[src/rtl/rf215_lvds_tx.sv]
// rf215_lvds_tx: frames 14-bit I/Q pairs into 32-bit AT86RF215 LVDS words and shifts them out two bits per txclk.
module rf215_lvds_tx #(
  parameter int WORD_BITS  = 32,
  parameter int ZERO_WORDS = 2,
  parameter int CNT_W      = 16
) (
  input  logic             txclk,
  input  logic             rst_n,
  input  logic             tx_en,
  input  logic             s_valid,
  output logic             s_ready,
  input  logic [13:0]      s_i,
  input  logic [13:0]      s_q,
  output logic [1:0]       bit_pair,
  output logic             word_start,
  output logic             tx_active,
  output logic             underrun,
  output logic [CNT_W-1:0] underrun_cnt
);
  localparam int CW = $clog2(WORD_BITS / 2);
  typedef enum logic [1:0] {IDLE, PREAMBLE, STREAM} state_t;
  state_t               r_state, w_next_state;
  logic [WORD_BITS-1:0] r_shift;
  logic [CW-1:0]        r_bit_cnt;
  logic                 r_hold_valid;
  logic [13:0]          r_hold_i, r_hold_q;
  logic [7:0]           r_pre_cnt, w_next_pre;
  logic                 r_word_start, r_tx_active, r_underrun;
  logic [CNT_W-1:0]     r_underrun_cnt;
  logic                 w_boundary, w_accept, w_load_data, w_underrun, w_drop;
  assign w_boundary   = r_bit_cnt == CW'(WORD_BITS / 2 - 1);
  assign w_accept     = s_valid && !r_hold_valid;
  assign w_load_data  = w_boundary && r_state == STREAM && tx_en && r_hold_valid;
  assign w_underrun   = w_boundary && r_state == STREAM && tx_en && !r_hold_valid;
  // a sample held when streaming stops (or offered while idle) is never sent
  assign w_drop       = w_boundary && (r_state == IDLE || (r_state == STREAM && !tx_en));
  assign s_ready      = !r_hold_valid;
  assign bit_pair     = r_shift[WORD_BITS-1 -: 2];
  assign word_start   = r_word_start;
  assign tx_active    = r_tx_active;
  assign underrun     = r_underrun;
  assign underrun_cnt = r_underrun_cnt;
  always_comb begin
    w_next_state = r_state;
    w_next_pre   = r_pre_cnt;
    if (w_boundary) begin
      case (r_state)
        IDLE: if (tx_en) begin
          w_next_state = ZERO_WORDS <= 1 ? STREAM : PREAMBLE;
          w_next_pre   = 8'd1;
        end
        PREAMBLE: if (!tx_en) w_next_state = IDLE;
        else begin
          w_next_pre   = r_pre_cnt + 8'd1;
          w_next_state = int'(r_pre_cnt) + 1 >= ZERO_WORDS ? STREAM : PREAMBLE;
        end
        STREAM: if (!tx_en) w_next_state = IDLE;
        default: w_next_state = IDLE;
      endcase
    end
  end
  always_ff @(posedge txclk) begin
    if (!rst_n) begin
      r_state        <= IDLE;
      r_shift        <= '0;
      r_bit_cnt      <= '0;
      r_hold_valid   <= 1'b0;
      r_pre_cnt      <= '0;
      r_word_start   <= 1'b0;
      r_tx_active    <= 1'b0;
      r_underrun     <= 1'b0;
      r_underrun_cnt <= '0;
    end else begin
      r_bit_cnt    <= w_boundary ? '0 : r_bit_cnt + 1'b1;
      r_shift      <= w_boundary ? (w_load_data ? WORD_BITS'({2'b10, r_hold_i, 2'b01, r_hold_q}) : '0)
                                 : r_shift << 2;
      r_word_start <= w_boundary;
      r_underrun   <= w_underrun;
      if (w_underrun && !(&r_underrun_cnt)) r_underrun_cnt <= r_underrun_cnt + 1'b1;
      r_hold_valid <= (w_load_data || w_drop) ? 1'b0 : (w_accept ? 1'b1 : r_hold_valid);
      if (w_accept) begin
        r_hold_i <= s_i;
        r_hold_q <= s_q;
      end
      r_state     <= w_next_state;
      r_pre_cnt   <= w_next_pre;
      r_tx_active <= w_next_state != IDLE;
    end
  end
endmodule

[config.mk]
export PLATFORM = asap7
export DESIGN_NAME = rf215_lvds_tx
export DESIGN_NICKNAME = d
export VERILOG_FILES = /design/src/rtl/rf215_lvds_tx.sv
export SDC_FILE = /design/constraint.sdc
export NUM_CORES = 1
export LEC_CHECK = 0
export BUFFER_PORTS_ARGS = -buffer_cell BUFx4_ASAP7_75t_R
export CAP_MARGIN = 10
export CORE_UTILIZATION = 51
export CORNER = TC
export DETAILED_ROUTE_END_ITERATION = 6
export PLACE_DENSITY_LB_ADDON = 0.1
export SKIP_CTS_REPAIR_TIMING = 1
export SYNTH_ARGS = -nofsm -noshare
export SYNTH_HDL_FRONTEND = slang
export SYNTH_SLANG_ARGS = --single-unit
[constraint.sdc]
# times in ps, capacitances in fF
create_clock -name txclk -period 290 [get_ports txclk]
set_input_delay 58 -clock txclk [delete_from_list [all_inputs] [get_ports txclk]]
set_output_delay 58 -clock txclk [all_outputs]
set_load 0.5 [all_outputs]
Word level (Yosys, flattened, before mapping)
Cells that the tools add are included.

$add $sub $neg: 4. $mul: 0. Div/mod/pow operators: 0. Magnitude comparators: 1. Eq/ne operators: 5. Shift-type cells: 0. Multiplexer cells: 11. Bitwise operators: 1. Reductions and logical operators: 22.

Operators with widths (count): $mux 32 (2); $add 16x1->16 const B (1); $mux 8 (2); $pmux 8 s2 (1); $reduce_and 16->1 (1); $mux 2 (5); $add 8x1->9 const B (1); $ge 9x2->1 const B (1); $add 8x1->8 const B (1); $logic_and 1x1->1 (8); $pmux 2 s3 (1); $add 4x1->4 const B (1); $eq 4x4->1 const B (1); $ne 2x2->1 const B (2); $reduce_and 4->1 (1); $reduce_bool 2->1 (2); $reduce_or 2->1 (2); $logic_not 1->1 (3); $reduce_and 3->1 (1); $eq 2x1->1 const B (1); $eq 2x2->1 const B (1); $logic_not 2->1 (1); $logic_or 1x1->1 (2); $reduce_and 2->1 (1); $not 1->1 (1).

Bits in registers: 94. Bits in latches: 0. Memory bits (writable): 0. Memory bits (read-only): 0. Input bits: 32. Output and inout port bits: 22. Memories kept: 0.

Depth between registers and ports, before layout
Gate-level depths: netlist (run 1).

Depth after elaboration: 7. Mapped depth: 7.

Worst setup path after synthesis (run 1)
OpenSTA, ideal clock, no wires.

Path kind: reg-to-reg. From: register r_bit_cnt[0]. To: register r_underrun_cnt[12] (netlist: underrun_cnt[12]). Library setup time: 20.2 ps. Arrival time: 292.1 ps. Data required time: 269.8 ps. Path slack: -22.3 ps. Cell stages (with the launch flop): 8. Path buffers: 2. Cells stage by stage: DFFHQNx1 > OR4x1 > BUFx6f > OR5x1 > BUFx6f > OR4x1 > NAND2x1 > AND3x2.

Word-level cells in the longest chain between the ends: 5.

RTL lines: start: declaration (line 24) `logic [CW-1:0] r_bit_cnt;`; start signal: assignment (line 74) `r_bit_cnt <= w_boundary ? '0 : r_bit_cnt + 1'b1;`; $eq 4x4->1 (line 31) `assign w_boundary = r_bit_cnt == CW'(WORD_BITS / 2 - 1);`; $logic_and 1x1->1 (3 in series) (line 34) `assign w_underrun = w_boundary && r_state == STREAM && tx_en && !r_hold_valid;`; $logic_and 1x1->1 (line 79) `if (w_underrun && !(&r_underrun_cnt)) r_underrun_cnt <= r_underrun_cnt + 1'b1;`; end signal: assignment (line 79); end: declaration (line 29) `logic [CNT_W-1:0] r_underrun_cnt;`.

Every way passes these cells. A chain may end at the register's enable or synchronous reset.

Worst setup path after layout (run 1)
From: register r_bit_cnt[2]. To: register r_underrun_cnt[13] (netlist: underrun_cnt[13]).

The elaborated chain is that of the path after synthesis.

==> results.txt, run 1 <==
----------------------------------------------------
[Logic synthesis]
  Ys flop type ... DFFHQNx1
  Mapped Avg Cell Area ... 0.147 sq um
  Library cells used by synthesis ... 29
  Post-synthesis register bit count ... between 90 and 100
  Most numerous cell in the Yosys netlist ... DFFHQNx1
  Warning count from the yosys run ... 1
  Post-synthesis net count ... between 300 and 400
  Sequential cell area fraction in the yosys report ... a little over half
  Share of the synthesized area in the top cell type ... between 50% and 60%
  Yosys top cell by area ... DFFHQNx1
  Gate count of the mapped netlist ... ~360
  Top cells by area, synth ... DFFHQNx1, OAI22x1, NOR2x1, AO21x1, OA21x2
  Top cells by count, synth ... DFFHQNx1, NOR2x1, AO21x1, INVx1, OAI22x1
  Netlist Area Pre-Place ... 52.5 sq um
  Share of flip-flops with an asynchronous set or reset ... 0%

[STA]
  Highest attainable clock frequency ... between 3 and 4 GHz
  Max-slew violations ... 0
  Unrepaired setup endpoints after global routing ... true
  Final setup margin ... -1.49 ps
  Final clock period utilization by the worst path ... 101%
  Final Skew ... between 6 and 7 ps
  Final number of hold-violating endpoints ... 0
  Period minus WS final ... 291 ps
  Final total negative setup slack ... -3.37 ps
  Rel. slew slack ... a little over two thirds
  Worst-Margin Slew ... between 90 and 100 ps
  Setup violations, final ... 3

[Floorplan]
  Boundary Pins ... 54
  Die width ... about 12 um
  Effective utilization at floorplan ... a little over half
  Core Box Area ... slightly above 100 sq um
  Overall die area ... about 150 sq um
  Die outline height ... 12.1 um
  Num rows ... 37

[Critical path]
  Type of the setup path with the least slack ... reg -> reg
  CP startpoint kind ... flop
  Critical path endpoint category ... flop
  Max Fanout on Critical Path ... 7
  Worst endpoint data arrival time ... between 300 and 400 ps
  CP required ... 346 ps

[Cells and area]
  Number of antenna repair diodes ... 0
  Area Growth Syn to Fin ... 20.2%
  Post-layout instance count excluding filler cells ... between 500 and 600
  Post-route standard cell area excluding fillers ... about 63 sq um
  Fillcell total ... ~530
  Layout cell share with drive strength beyond 1 ... between 30% and 40%
  Layout Nets ... 457

[Global route]
  Pin count of the biggest net entering global routing ... 57
  GRT Overall Usage ... 6.99%
  Leftover overflow at the end of global routing ... 0
  Global-route wire length before repair ... between 1000 and 1500 um
  Via count of the first global-routing pass ... around 3200

[Drt]
  Initial DRC count ... 77
  DRT antenna net count ... 0
  Post-Route WL ... about 800 um
  Post-DR vias/cell ... between 6 and 7
  M3 Routed Length ... roughly 380 um
  Routed WL per cell ... 1.60 um
  Drc violations ... 0
  Max Used Layer ... M5
  Vias ... 3184
  M4 WL ... about 44 um
  Sum of routed wire segments on M2 ... around 340 um
  First-pass detailed-route iteration total ... 2

[Clock network]
  Clk sinks ... 94
  TritonCTS clock tree ... built
  Later-pin clock latency in the skew report ... 68 ps
  Worst-path clk slew ... around 43 ps
  H-tree lvl count ... 3
  Root cell of the clock tree ... BUFx2
  Clock Path Buffers ... 2
  Inserted Clock Buffers ... 9

[Pwr]
  Leakage power total ... approximately 60 nW
  Power per Cell Area ... around 12000 nW/um^2
  Peak supply drop ... 4.71 mV
  Tot Pwr ... between 0.7 and 0.8 mW

[Placed design]
  GPL Wtd Cong ... 0.498
  Placed cell count ... ~480
  PortBufs ... 53
  Worst slack after detailed placement ... -2.25 ps
  Cell Area, Placed ... approximately 60 sq um
  DPL Wire Length ... roughly 550 um

[Status]
  Result of the run ... finished, violations left
  Failing checks ... setup timing

[Flow run]
  Max-capacitance violation count ... 0

[Worst hold path]
  Hold Path Class ... in -> reg

----------------------------------------------------
## final timing paths
path	startpoint	endpoint	slack (ps)	depth (start not counted)
worst max-delay path	r_bit_cnt[2]	underrun_cnt[13]	-1	6
worst min-delay path	s_q[0]	r_hold_q[0]	11	2
worst max register to register	r_bit_cnt[2]	underrun_cnt[13]	-1	6
worst min register to register	r_shift[7]	r_shift[9]	42	1
## metrics by stage
step                util [%]  hold slack [ps]
floorplan                  -             47.1
global placement        59.7             47.8
detailed placement      59.7             48.1
CTS                     61.7             7.36
global route            62.5             1.50
finish                  62.5             10.5
## final cells by class
class / instances / area, sq um / area share [%]
Sequential cell: 94 / 27.4 / 43.5
Multi-Input combinational cell: 211 / 22.0 / 34.8
Timing Repair Buffer: 80 / 8.21 / 13.0
Tap cell: 74 / 2.16 / 3.42
Clock buffer: 16 / 2.07 / 3.28
Inverter: 29 / 1.27 / 2.01
## kinds of logic after synthesis
kind of cell              share of synthesized area [%]
AOI/OAI and AO/OA                                  19.2
xor gates and xnor gates                           1.92
and+or+nand+nor                                    20.7
buffers and inverters                              5.97
DFF                                                52.2
## worst max-delay path: stages, from the launching register on
cell and delay (ps):
DFFHQNx1 63, OR4x1 45, OR5x1 54, BUFx3 32
OR4x1 42, NAND2x1 13, AND3x2 29
## flip-flops by register name, summed over array words and instances, names as in the netlist
register      cells
word_start        1
r_hold_i         14
underrun_cnt     16
r_state           2
r_hold_q         14
r_pre_cnt         8
r_hold_valid      1
r_bit_cnt         4
underrun          1
r_shift          32
tx_active         1
## layer usage
layer	GRT usage, %	vias up
M1	-	1345
M2	15.0	1700
M6	0	0
M3	13.3	96
M5	3.64	0
M7	0	-
M4	2.61	43
## power breakdown
part | switching, mW | internal [mW] | leakage, nW | total (mW)
registers | 0.0189 | 0.412 | 20.9 | 0.431
clock network | 0.123 | 0.130 | 2.69 | 0.253
logic | 0.0249 | 0.0361 | 37.4 | 0.0610
## placed cells by master, fill, tap and decap left out, types with 3 or more instances in the layout
cell type,instances
AO21x1,32
AND3x2,4
BUFx4,53
NOR3x1,4
OAI21x1,7
INVx1,29
AND2x2,11
OA211x2,3
BUFx6f,5
NOR2x1,43
NAND2x1,10
DFFHQNx1,94
OR4x1,9
BUFx2,12
OR3x1,8
AND3x1,14
OR5x1,4
BUFx3,20
XNOR2x1,3
OR2x2,5
OA21x2,14
OAI22x1,27
Note: power is estimated with default switching activity, not from simulation.
==> inputs of run 2 (changes only) <==
CORE_UTILIZATION = 52   (was 51)
RECOVER_POWER = 100   (was default)
==> run 2 against run 1 <==
  * The flow now finishes without violations
  * Worst setup slack better by 2.0 ps
  * Combinational power up 8.7%
  * Sequential power is essentially flat
  * Via count is 4.3% higher
  * Core utilization grew 3.9 points
  * Maximum frequency grew 0.69%
  * Sequential share of layout area decreased by 0.95 points
  * Critical endpoint is now underrun_cnt[12]
  * Largest cell class unchanged
==> results.txt, run 2 (synthesized netlist as in run 1, its figures left out) <==
----------------------------------------------------
[Cells and area]
  Layout cell share with drive strength beyond 1 ... 35.8% (was 32.3%)
  Most used cells in the layout excluding fill and tap cells ... DFFHQNx1, BUFx4, NOR2x1 (unchanged)
  Number of antenna repair diodes ... 0 (unchanged)
  Layout Nets ... 480 (was 457)
  Footprint of the flip-flops and latches ... 27.4 sq um (unchanged)
  Area Growth Syn to Fin ... 22.9% (was 20.2%)
  Post-layout instance count excluding filler cells ... 525 (was 504)
  Most common cell after layout, fill and taps aside ... DFFHQNx1 (unchanged)
  Multi-input gate area ... 22.0 sq um (unchanged)
  Finished Core Util ... 66.4% (was 62.5%)
  Fillcell total ... 515 (was 529)
  Largest register FFs ... 32 (unchanged)
  Register bank with the most flops ... r_shift (unchanged)

[STA]
  Final clock period utilization by the worst path ... 99.8% (was 101%)
  Setup violations, final ... 0 (was 3)
  Worst-Margin Slew ... 102 ps (was 93.4 ps)
  Final total negative setup slack ... 0 ps (was -3.37 ps)
  Final setup margin ... 0.519 ps (was -1.49 ps)
  Final number of hold-violating endpoints ... 0 (unchanged)
  Period minus WS final ... 289 ps (was 291 ps)
  Final Skew ... 8.60 ps (was 6.18 ps)
  Rel. slew slack ... 68.1% (was 70.8%)
  Highest attainable clock frequency ... 3.45 GHz (was 3.43 GHz)
  Hold slack ... 7.24 ps (was 10.5 ps)
  Unrepaired setup endpoints after global routing ... true (unchanged)
  Max-slew violations ... 0 (unchanged)

[Critical path]
  Delay of the slowest cell on the worst path ... 65 ps (was 63 ps)
  Critical path endpoint category ... flop (unchanged)
  Worst endpoint data arrival time ... 350 ps (was 347 ps)
  Worst R2R End ... underrun_cnt[12] (was underrun_cnt[13])
  Reg2reg setup slack ... 0.5 ps (was -1 ps)
  Critical path, cell by cell ... OR4x1 -> OR5x1 -> BUFx6f -> OR4x1 -> NAND2x1 -> AND3x2 (was OR4x1 -> OR5x1 -> BUFx3 -> OR4x1 -> NAND2x1 -> AND3x2)
  Type of the setup path with the least slack ... reg -> reg (unchanged)
  CP required ... 350 ps (was 346 ps)
  Kind of cell with the highest combined delay on the critical path ... simple AND/OR/NAND/NOR gates (unchanged)
  Library cell appearing most often on the critical path ... OR4x1 (unchanged)
  Worst r2r path cells ... 6 (unchanged)
  FF-to-FF Start ... r_bit_cnt[3] (was r_bit_cnt[2])
  Buffering stage count on the worst path with inverters included ... 1 (unchanged)
  Max Fanout on Critical Path ... 7 (unchanged)
  CP startpoint kind ... flop (unchanged)
  Critical Path Slowest Stage Cell ... DFFHQNx1 (unchanged)

[Floorplan]
  Num rows ... 36 (was 37)
  Core Box Area ... 97.1 sq um (was 101 sq um)
  Die width ... 12.0 um (was 12.1 um)
  Overall die area ... 145 sq um (was 147 sq um)
  Boundary Pins ... 54 (unchanged)
  Die outline height ... 12.0 um (was 12.1 um)
  Effective utilization at floorplan ... 54.1% (was 52.0%)

[Drt]
  First-pass detailed-route iteration total ... 2 (unchanged)
  Routed WL per cell ... 1.58 um (was 1.60 um)
  Post-Route WL ... 828 um (was 804 um)
  Vias ... 3322 (was 3184)
  DRT antenna net count ... 0 (unchanged)
  Drc violations ... 0 (unchanged)
  Post-DR vias/cell ... 6.33 (was 6.32)
  Initial DRC count ... 110 (was 77)

[Clock network]
  H-tree lvl count ... 3 (unchanged)
  Inserted Clock Buffers ... 9 (unchanged)
  Clk sinks ... 94 (unchanged)
  Worst-path clk slew ... 51 ps (was 43 ps)
  Root cell of the clock tree ... BUFx2 (unchanged)
  TritonCTS clock tree ... built (unchanged)
  Later-pin clock latency in the skew report ... 74 ps (was 68 ps)
  Clock Path Buffers ... 2 (unchanged)

[Placed design]
  GPL Wtd Cong ... 0.506 (was 0.498)
  Worst slack after detailed placement ... -3.35 ps (was -2.25 ps)
  PortBufs ... 53 (unchanged)
  Placed cell count ... 482 (unchanged)
  DPL Wire Length ... 552 um (was 553 um)

[Flow run]
  Max-capacitance violation count ... 0 (unchanged)

[Pwr]
  Peak supply drop ... 5.14 mV (was 4.71 mV)
  Power per Cell Area ... 10800 nW/um^2 (was 11800 nW/um^2)
  Leakage power total ... 61.3 nW (was 61.0 nW)

[Global route]
  Global-route wire length before repair ... 1380 um (was 1370 um)
  Leftover overflow at the end of global routing ... 0 (unchanged)
  GRT Overall Usage ... 7.14% (was 6.99%)
  Pin count of the biggest net entering global routing ... 57 (unchanged)
  Via count of the first global-routing pass ... 3200 (was 3191)

[Worst hold path]
  End of the worst hold path ... r_hold_i[2] (was r_hold_q[0])
  Worst Hold Path Cells ... 2 (unchanged)
  Hold Path Class ... in -> reg (unchanged)
  Worst hold start ... s_i[2] (was s_q[0])

[Status]
  Result of the run ... complete, no violations (was finished, violations left)

----------------------------------------------------
-- run 2: cell count changes in the layout (fill, tap and decap cells not counted), sizes merged --
| cell | change |
|---|---|
| BUF | +16 |
| CKINVDC | +2 |
| INV | +5 |
-- run 2: routing by layer --
| metal | vias to the layer above | wire, um | track usage, % |
|---|---|---|---|
| M1 | 1391 | - | - |
| M2 | 1779 | 352 | 15.9 |
| M3 | 109 | 391 | 13.1 |
| M4 | 43 | 47 | 3.31 |
| M5 | 0 | 36 | 2.89 |
| M6 | 0 | 0 | 0 |
| M7 | - | 0 | 0 |
-- run 2: layout make-up --
type | instances | share of cell area (%)
Multi-Input combinational cell | 211 | 34.0
Timing Repair Buffer | 103 | 15.3
Clock buffer | 9 | 1.02
Tap cell | 72 | 3.26
Sequential cell | 94 | 42.5
Clock inverter | 7 | 1.90
Inverter | 29 | 1.97
-- run 2: through the flow --
| stage | cell area (sq um) | power, mW |
|---|---|---|
| 3_5_place_dp | 60.4 | 0.510 |
| 2_1_floorplan | 52.5 | 0.491 |
| 6_report | 64.5 | 0.698 |
| 4_1_cts | 62.3 | 0.697 |
| 5_1_grt | 64.5 | 0.717 |
| 3_3_place_gp | 60.4 | 0.509 |
-- run 2: worst max-delay path by stage --
stage	slack [ps]	depth (start not counted)	start	endpoint
5_1_grt	-7	6	r_bit_cnt[2]	underrun_cnt[13]
4_1_cts	-4	6	r_bit_cnt[3]	r_shift[28]
6_report	0.5	6	r_bit_cnt[3]	underrun_cnt[12]
3_5_place_dp	-3	7	tx_en	underrun_cnt[12]
3_3_place_gp	-3	7	tx_en	underrun_cnt[13]
2_1_floorplan	-10	7	r_bit_cnt[0]	underrun_cnt[13]
-- run 2: where the power goes --
part	switching (mW)	internal, mW	total [mW]	leakage [nW]
clock	0.151	0.0505	0.201	1.63
sequential	0.0189	0.412	0.431	20.9
combinational	0.0262	0.0401	0.0663	38.8
total	0.196	0.502	0.698	61.3
==> inputs of run 3 (changes only) <==
MAX_ROUTING_LAYER = M5   (was default)
==> run 3 against run 2 <==
  * The flow now finishes with violations (setup timing)
  * Largest power group unchanged
  * Maximum frequency decreased by 1.9%
  * Clock skew decreased by 1.5 ps
  * Highest routed layer unchanged
  * Clock power increased by 5%
  * Non-clock buffer count decreased by 9
  * Combinational power decreased by 4.2%
  * Cell count decreased by 1.7%
  * Final area decreased by 0.90%
  * Global-route usage increased by 2.1 points
==> results.txt, run 3 (synthesized netlist as in run 1, its figures left out) <==
----------------------------------------------------
[Pwr]
  Leakage power total ... 61.7 nW (was 61.3 nW)
  Peak supply drop ... 4.52 mV (was 5.14 mV)
  Power per Cell Area ... 11000 nW/um^2 (was 10800 nW/um^2)
  Tot Pwr ... 0.705 mW (was 0.698 mW)

[Cells and area]
  Layout Nets ... 471 (was 480)
  Number of antenna repair diodes ... 0 (unchanged)
  Largest register FFs ... 32 (unchanged)
  Fillcell total ... 513 (was 515)
  Area Growth Syn to Fin ... 21.7% (was 22.9%)
  Post-route standard cell area excluding fillers ... 63.9 sq um (was 64.5 sq um)
  Finished Core Util ... 65.8% (was 66.4%)
  Layout cell share with drive strength beyond 1 ... 34.5% (was 35.8%)
  Most common cell after layout, fill and taps aside ... DFFHQNx1 (unchanged)
  Most used cells in the layout excluding fill and tap cells ... DFFHQNx1, BUFx4, NOR2x1 (unchanged)
  Post-layout instance count excluding filler cells ... 516 (was 525)
  Register bank with the most flops ... r_shift (unchanged)

[Global route]
  Global-route wire length before repair ... 1360 um (was 1380 um)
  M2 layer usage reported by global route ... 15.3% (was 15.9%)
  Highest-utilization routing layer at the global route stage ... M2 (unchanged)
  Via count of the first global-routing pass ... 3121 (was 3200)
  Leftover overflow at the end of global routing ... 0 (unchanged)
  GRT Overall Usage ... 9.20% (was 7.14%)
  Pin count of the biggest net entering global routing ... 57 (unchanged)
  Global-route track usage on M3 ... 13.3% (was 13.1%)
  Global-route track usage on M4 ... 3.42% (was 3.31%)

[STA]
  Setup violations, final ... 11 (was 0)
  Final number of hold-violating endpoints ... 0 (unchanged)
  Period minus WS final ... 295 ps (was 289 ps)
  Worst-Margin Slew ... 169 ps (was 102 ps)
  Highest attainable clock frequency ... 3.39 GHz (was 3.45 GHz)
  Final setup margin ... -4.95 ps (was 0.519 ps)
  Unrepaired setup endpoints after global routing ... true (unchanged)
  Final clock period utilization by the worst path ... 102% (was 99.8%)
  Rel. slew slack ... 47.1% (was 68.1%)
  Final total negative setup slack ... -34.6 ps (was 0 ps)
  Hold slack ... 7.96 ps (was 7.24 ps)
  Max-slew violations ... 0 (unchanged)
  Final Skew ... 7.11 ps (was 8.60 ps)

[Critical path]
  Max Fanout on Critical Path ... 5 (was 7)
  Critical path endpoint category ... flop (unchanged)
  Critical Path Slowest Stage Cell ... OR5x2 (was DFFHQNx1)
  CP startpoint kind ... flop (unchanged)
  Critical path, cell by cell ... OR4x1 -> BUFx3 -> OR2x2 -> OR5x2 -> BUFx6f -> BUFx6f -> OAI22x1 (was OR4x1 -> OR5x1 -> BUFx6f -> OR4x1 -> NAND2x1 -> AND3x2)
  Type of the setup path with the least slack ... reg -> reg (unchanged)
  Reg2reg setup slack ... -5 ps (was 0.5 ps)
  Library cell appearing most often on the critical path ... BUFx6f (was OR4x1)
  CP required ... 344 ps (was 350 ps)
  Delay of the slowest cell on the worst path ... 65 ps (about the same)
  Worst endpoint data arrival time ... 349 ps (was 350 ps)

[Floorplan]
  Die outline height ... 12.0 um (unchanged)
  Core Box Area ... 97.1 sq um (unchanged)
  Overall die area ... 145 sq um (unchanged)
  Boundary Pins ... 54 (unchanged)
  Effective utilization at floorplan ... 54.1% (unchanged)
  Die width ... 12.0 um (unchanged)
  Num rows ... 36 (unchanged)

[Drt]
  Post-Route WL ... 808 um (was 828 um)
  M4 WL ... 49 um (was 47 um)
  Vias ... 3206 (was 3322)
  Drc violations ... 0 (unchanged)
  First-pass detailed-route iteration total ... 2 (unchanged)
  M3 Routed Length ... 376 um (was 391 um)
  DRT antenna net count ... 0 (unchanged)
  Initial DRC count ... 87 (was 110)
  Routed WL per cell ... 1.57 um (was 1.58 um)
  Sum of routed wire segments on M2 ... 344 um (was 352 um)
  Post-DR vias/cell ... 6.21 (was 6.33)

[Placed design]
  Placed cell count ... 482 (unchanged)
  GPL Wtd Cong ... 0.529 (was 0.506)
  DPL Wire Length ... 550 um (was 552 um)
  PortBufs ... 53 (unchanged)
  Worst slack after detailed placement ... -3.63 ps (was -3.35 ps)
  Cell Area, Placed ... 60.4 sq um (unchanged)

[Status]
  Failing checks ... setup timing
  Result of the run ... finished, violations left (was complete, no violations)

[Clock network]
  Worst-path clk slew ... 47 ps (was 51 ps)
  TritonCTS clock tree ... built (unchanged)
  Clock Path Buffers ... 2 (unchanged)
  Inserted Clock Buffers ... 9 (unchanged)
  Root cell of the clock tree ... BUFx2 (unchanged)
  Later-pin clock latency in the skew report ... 71 ps (was 74 ps)
  Clk sinks ... 94 (unchanged)
  H-tree lvl count ... 3 (unchanged)

[Worst hold path]
  Hold Path Class ... in -> reg (unchanged)

[Flow run]
  Max-capacitance violation count ... 0 (unchanged)

----------------------------------------------------
==> run 3: worst paths after layout <==
check	start	cells after the start	to
hold reg to reg	r_shift[0]	1	r_shift[2]
setup reg to reg	r_bit_cnt[3]	7	r_shift[4]
setup / recovery	r_bit_cnt[3]	7	r_shift[4]
hold / removal	s_q[1]	2	r_hold_q[1]
==> run 3: where the power goes <==
group / switching [mW] / internal (mW) / leakage [nW]
registers: 0.0189 / 0.412 / 20.9
logic: 0.0253 / 0.0382 / 39.0
clock network: 0.135 / 0.0755 / 1.89
total: 0.179 / 0.525 / 61.7
==> run 3: cell type report <==
class,count,area (sq um),area share [%]
clock inverters,4,0.627,0.981
clock buffers,12,1.18,1.85
inverters,29,1.27,1.98
repair buffers,94,9.36,14.6
well taps,72,2.10,3.29
flip-flops and latches,94,27.4,42.9
multi-input cells,211,22.0,34.4
==> run 3: critical path: cells and delay by family, from the launching register on <==
| family | cells | cell delay (ps) |
|---|---|---|
| AND/OR/NAND/NOR | 3 | 131 |
| buffers and inverters | 3 | 69 |
| flip-flops | 1 | 64 |
| AO/OA/AOI/OAI | 1 | 12 |
==> run 3: per-layer routing <==
layer	up-vias	part of all wire, %
M1	1373	-
M2	1678	43
M3	112	47
M4	43	6.1
M5	0	4.7
M6	0	0
M7	-	0
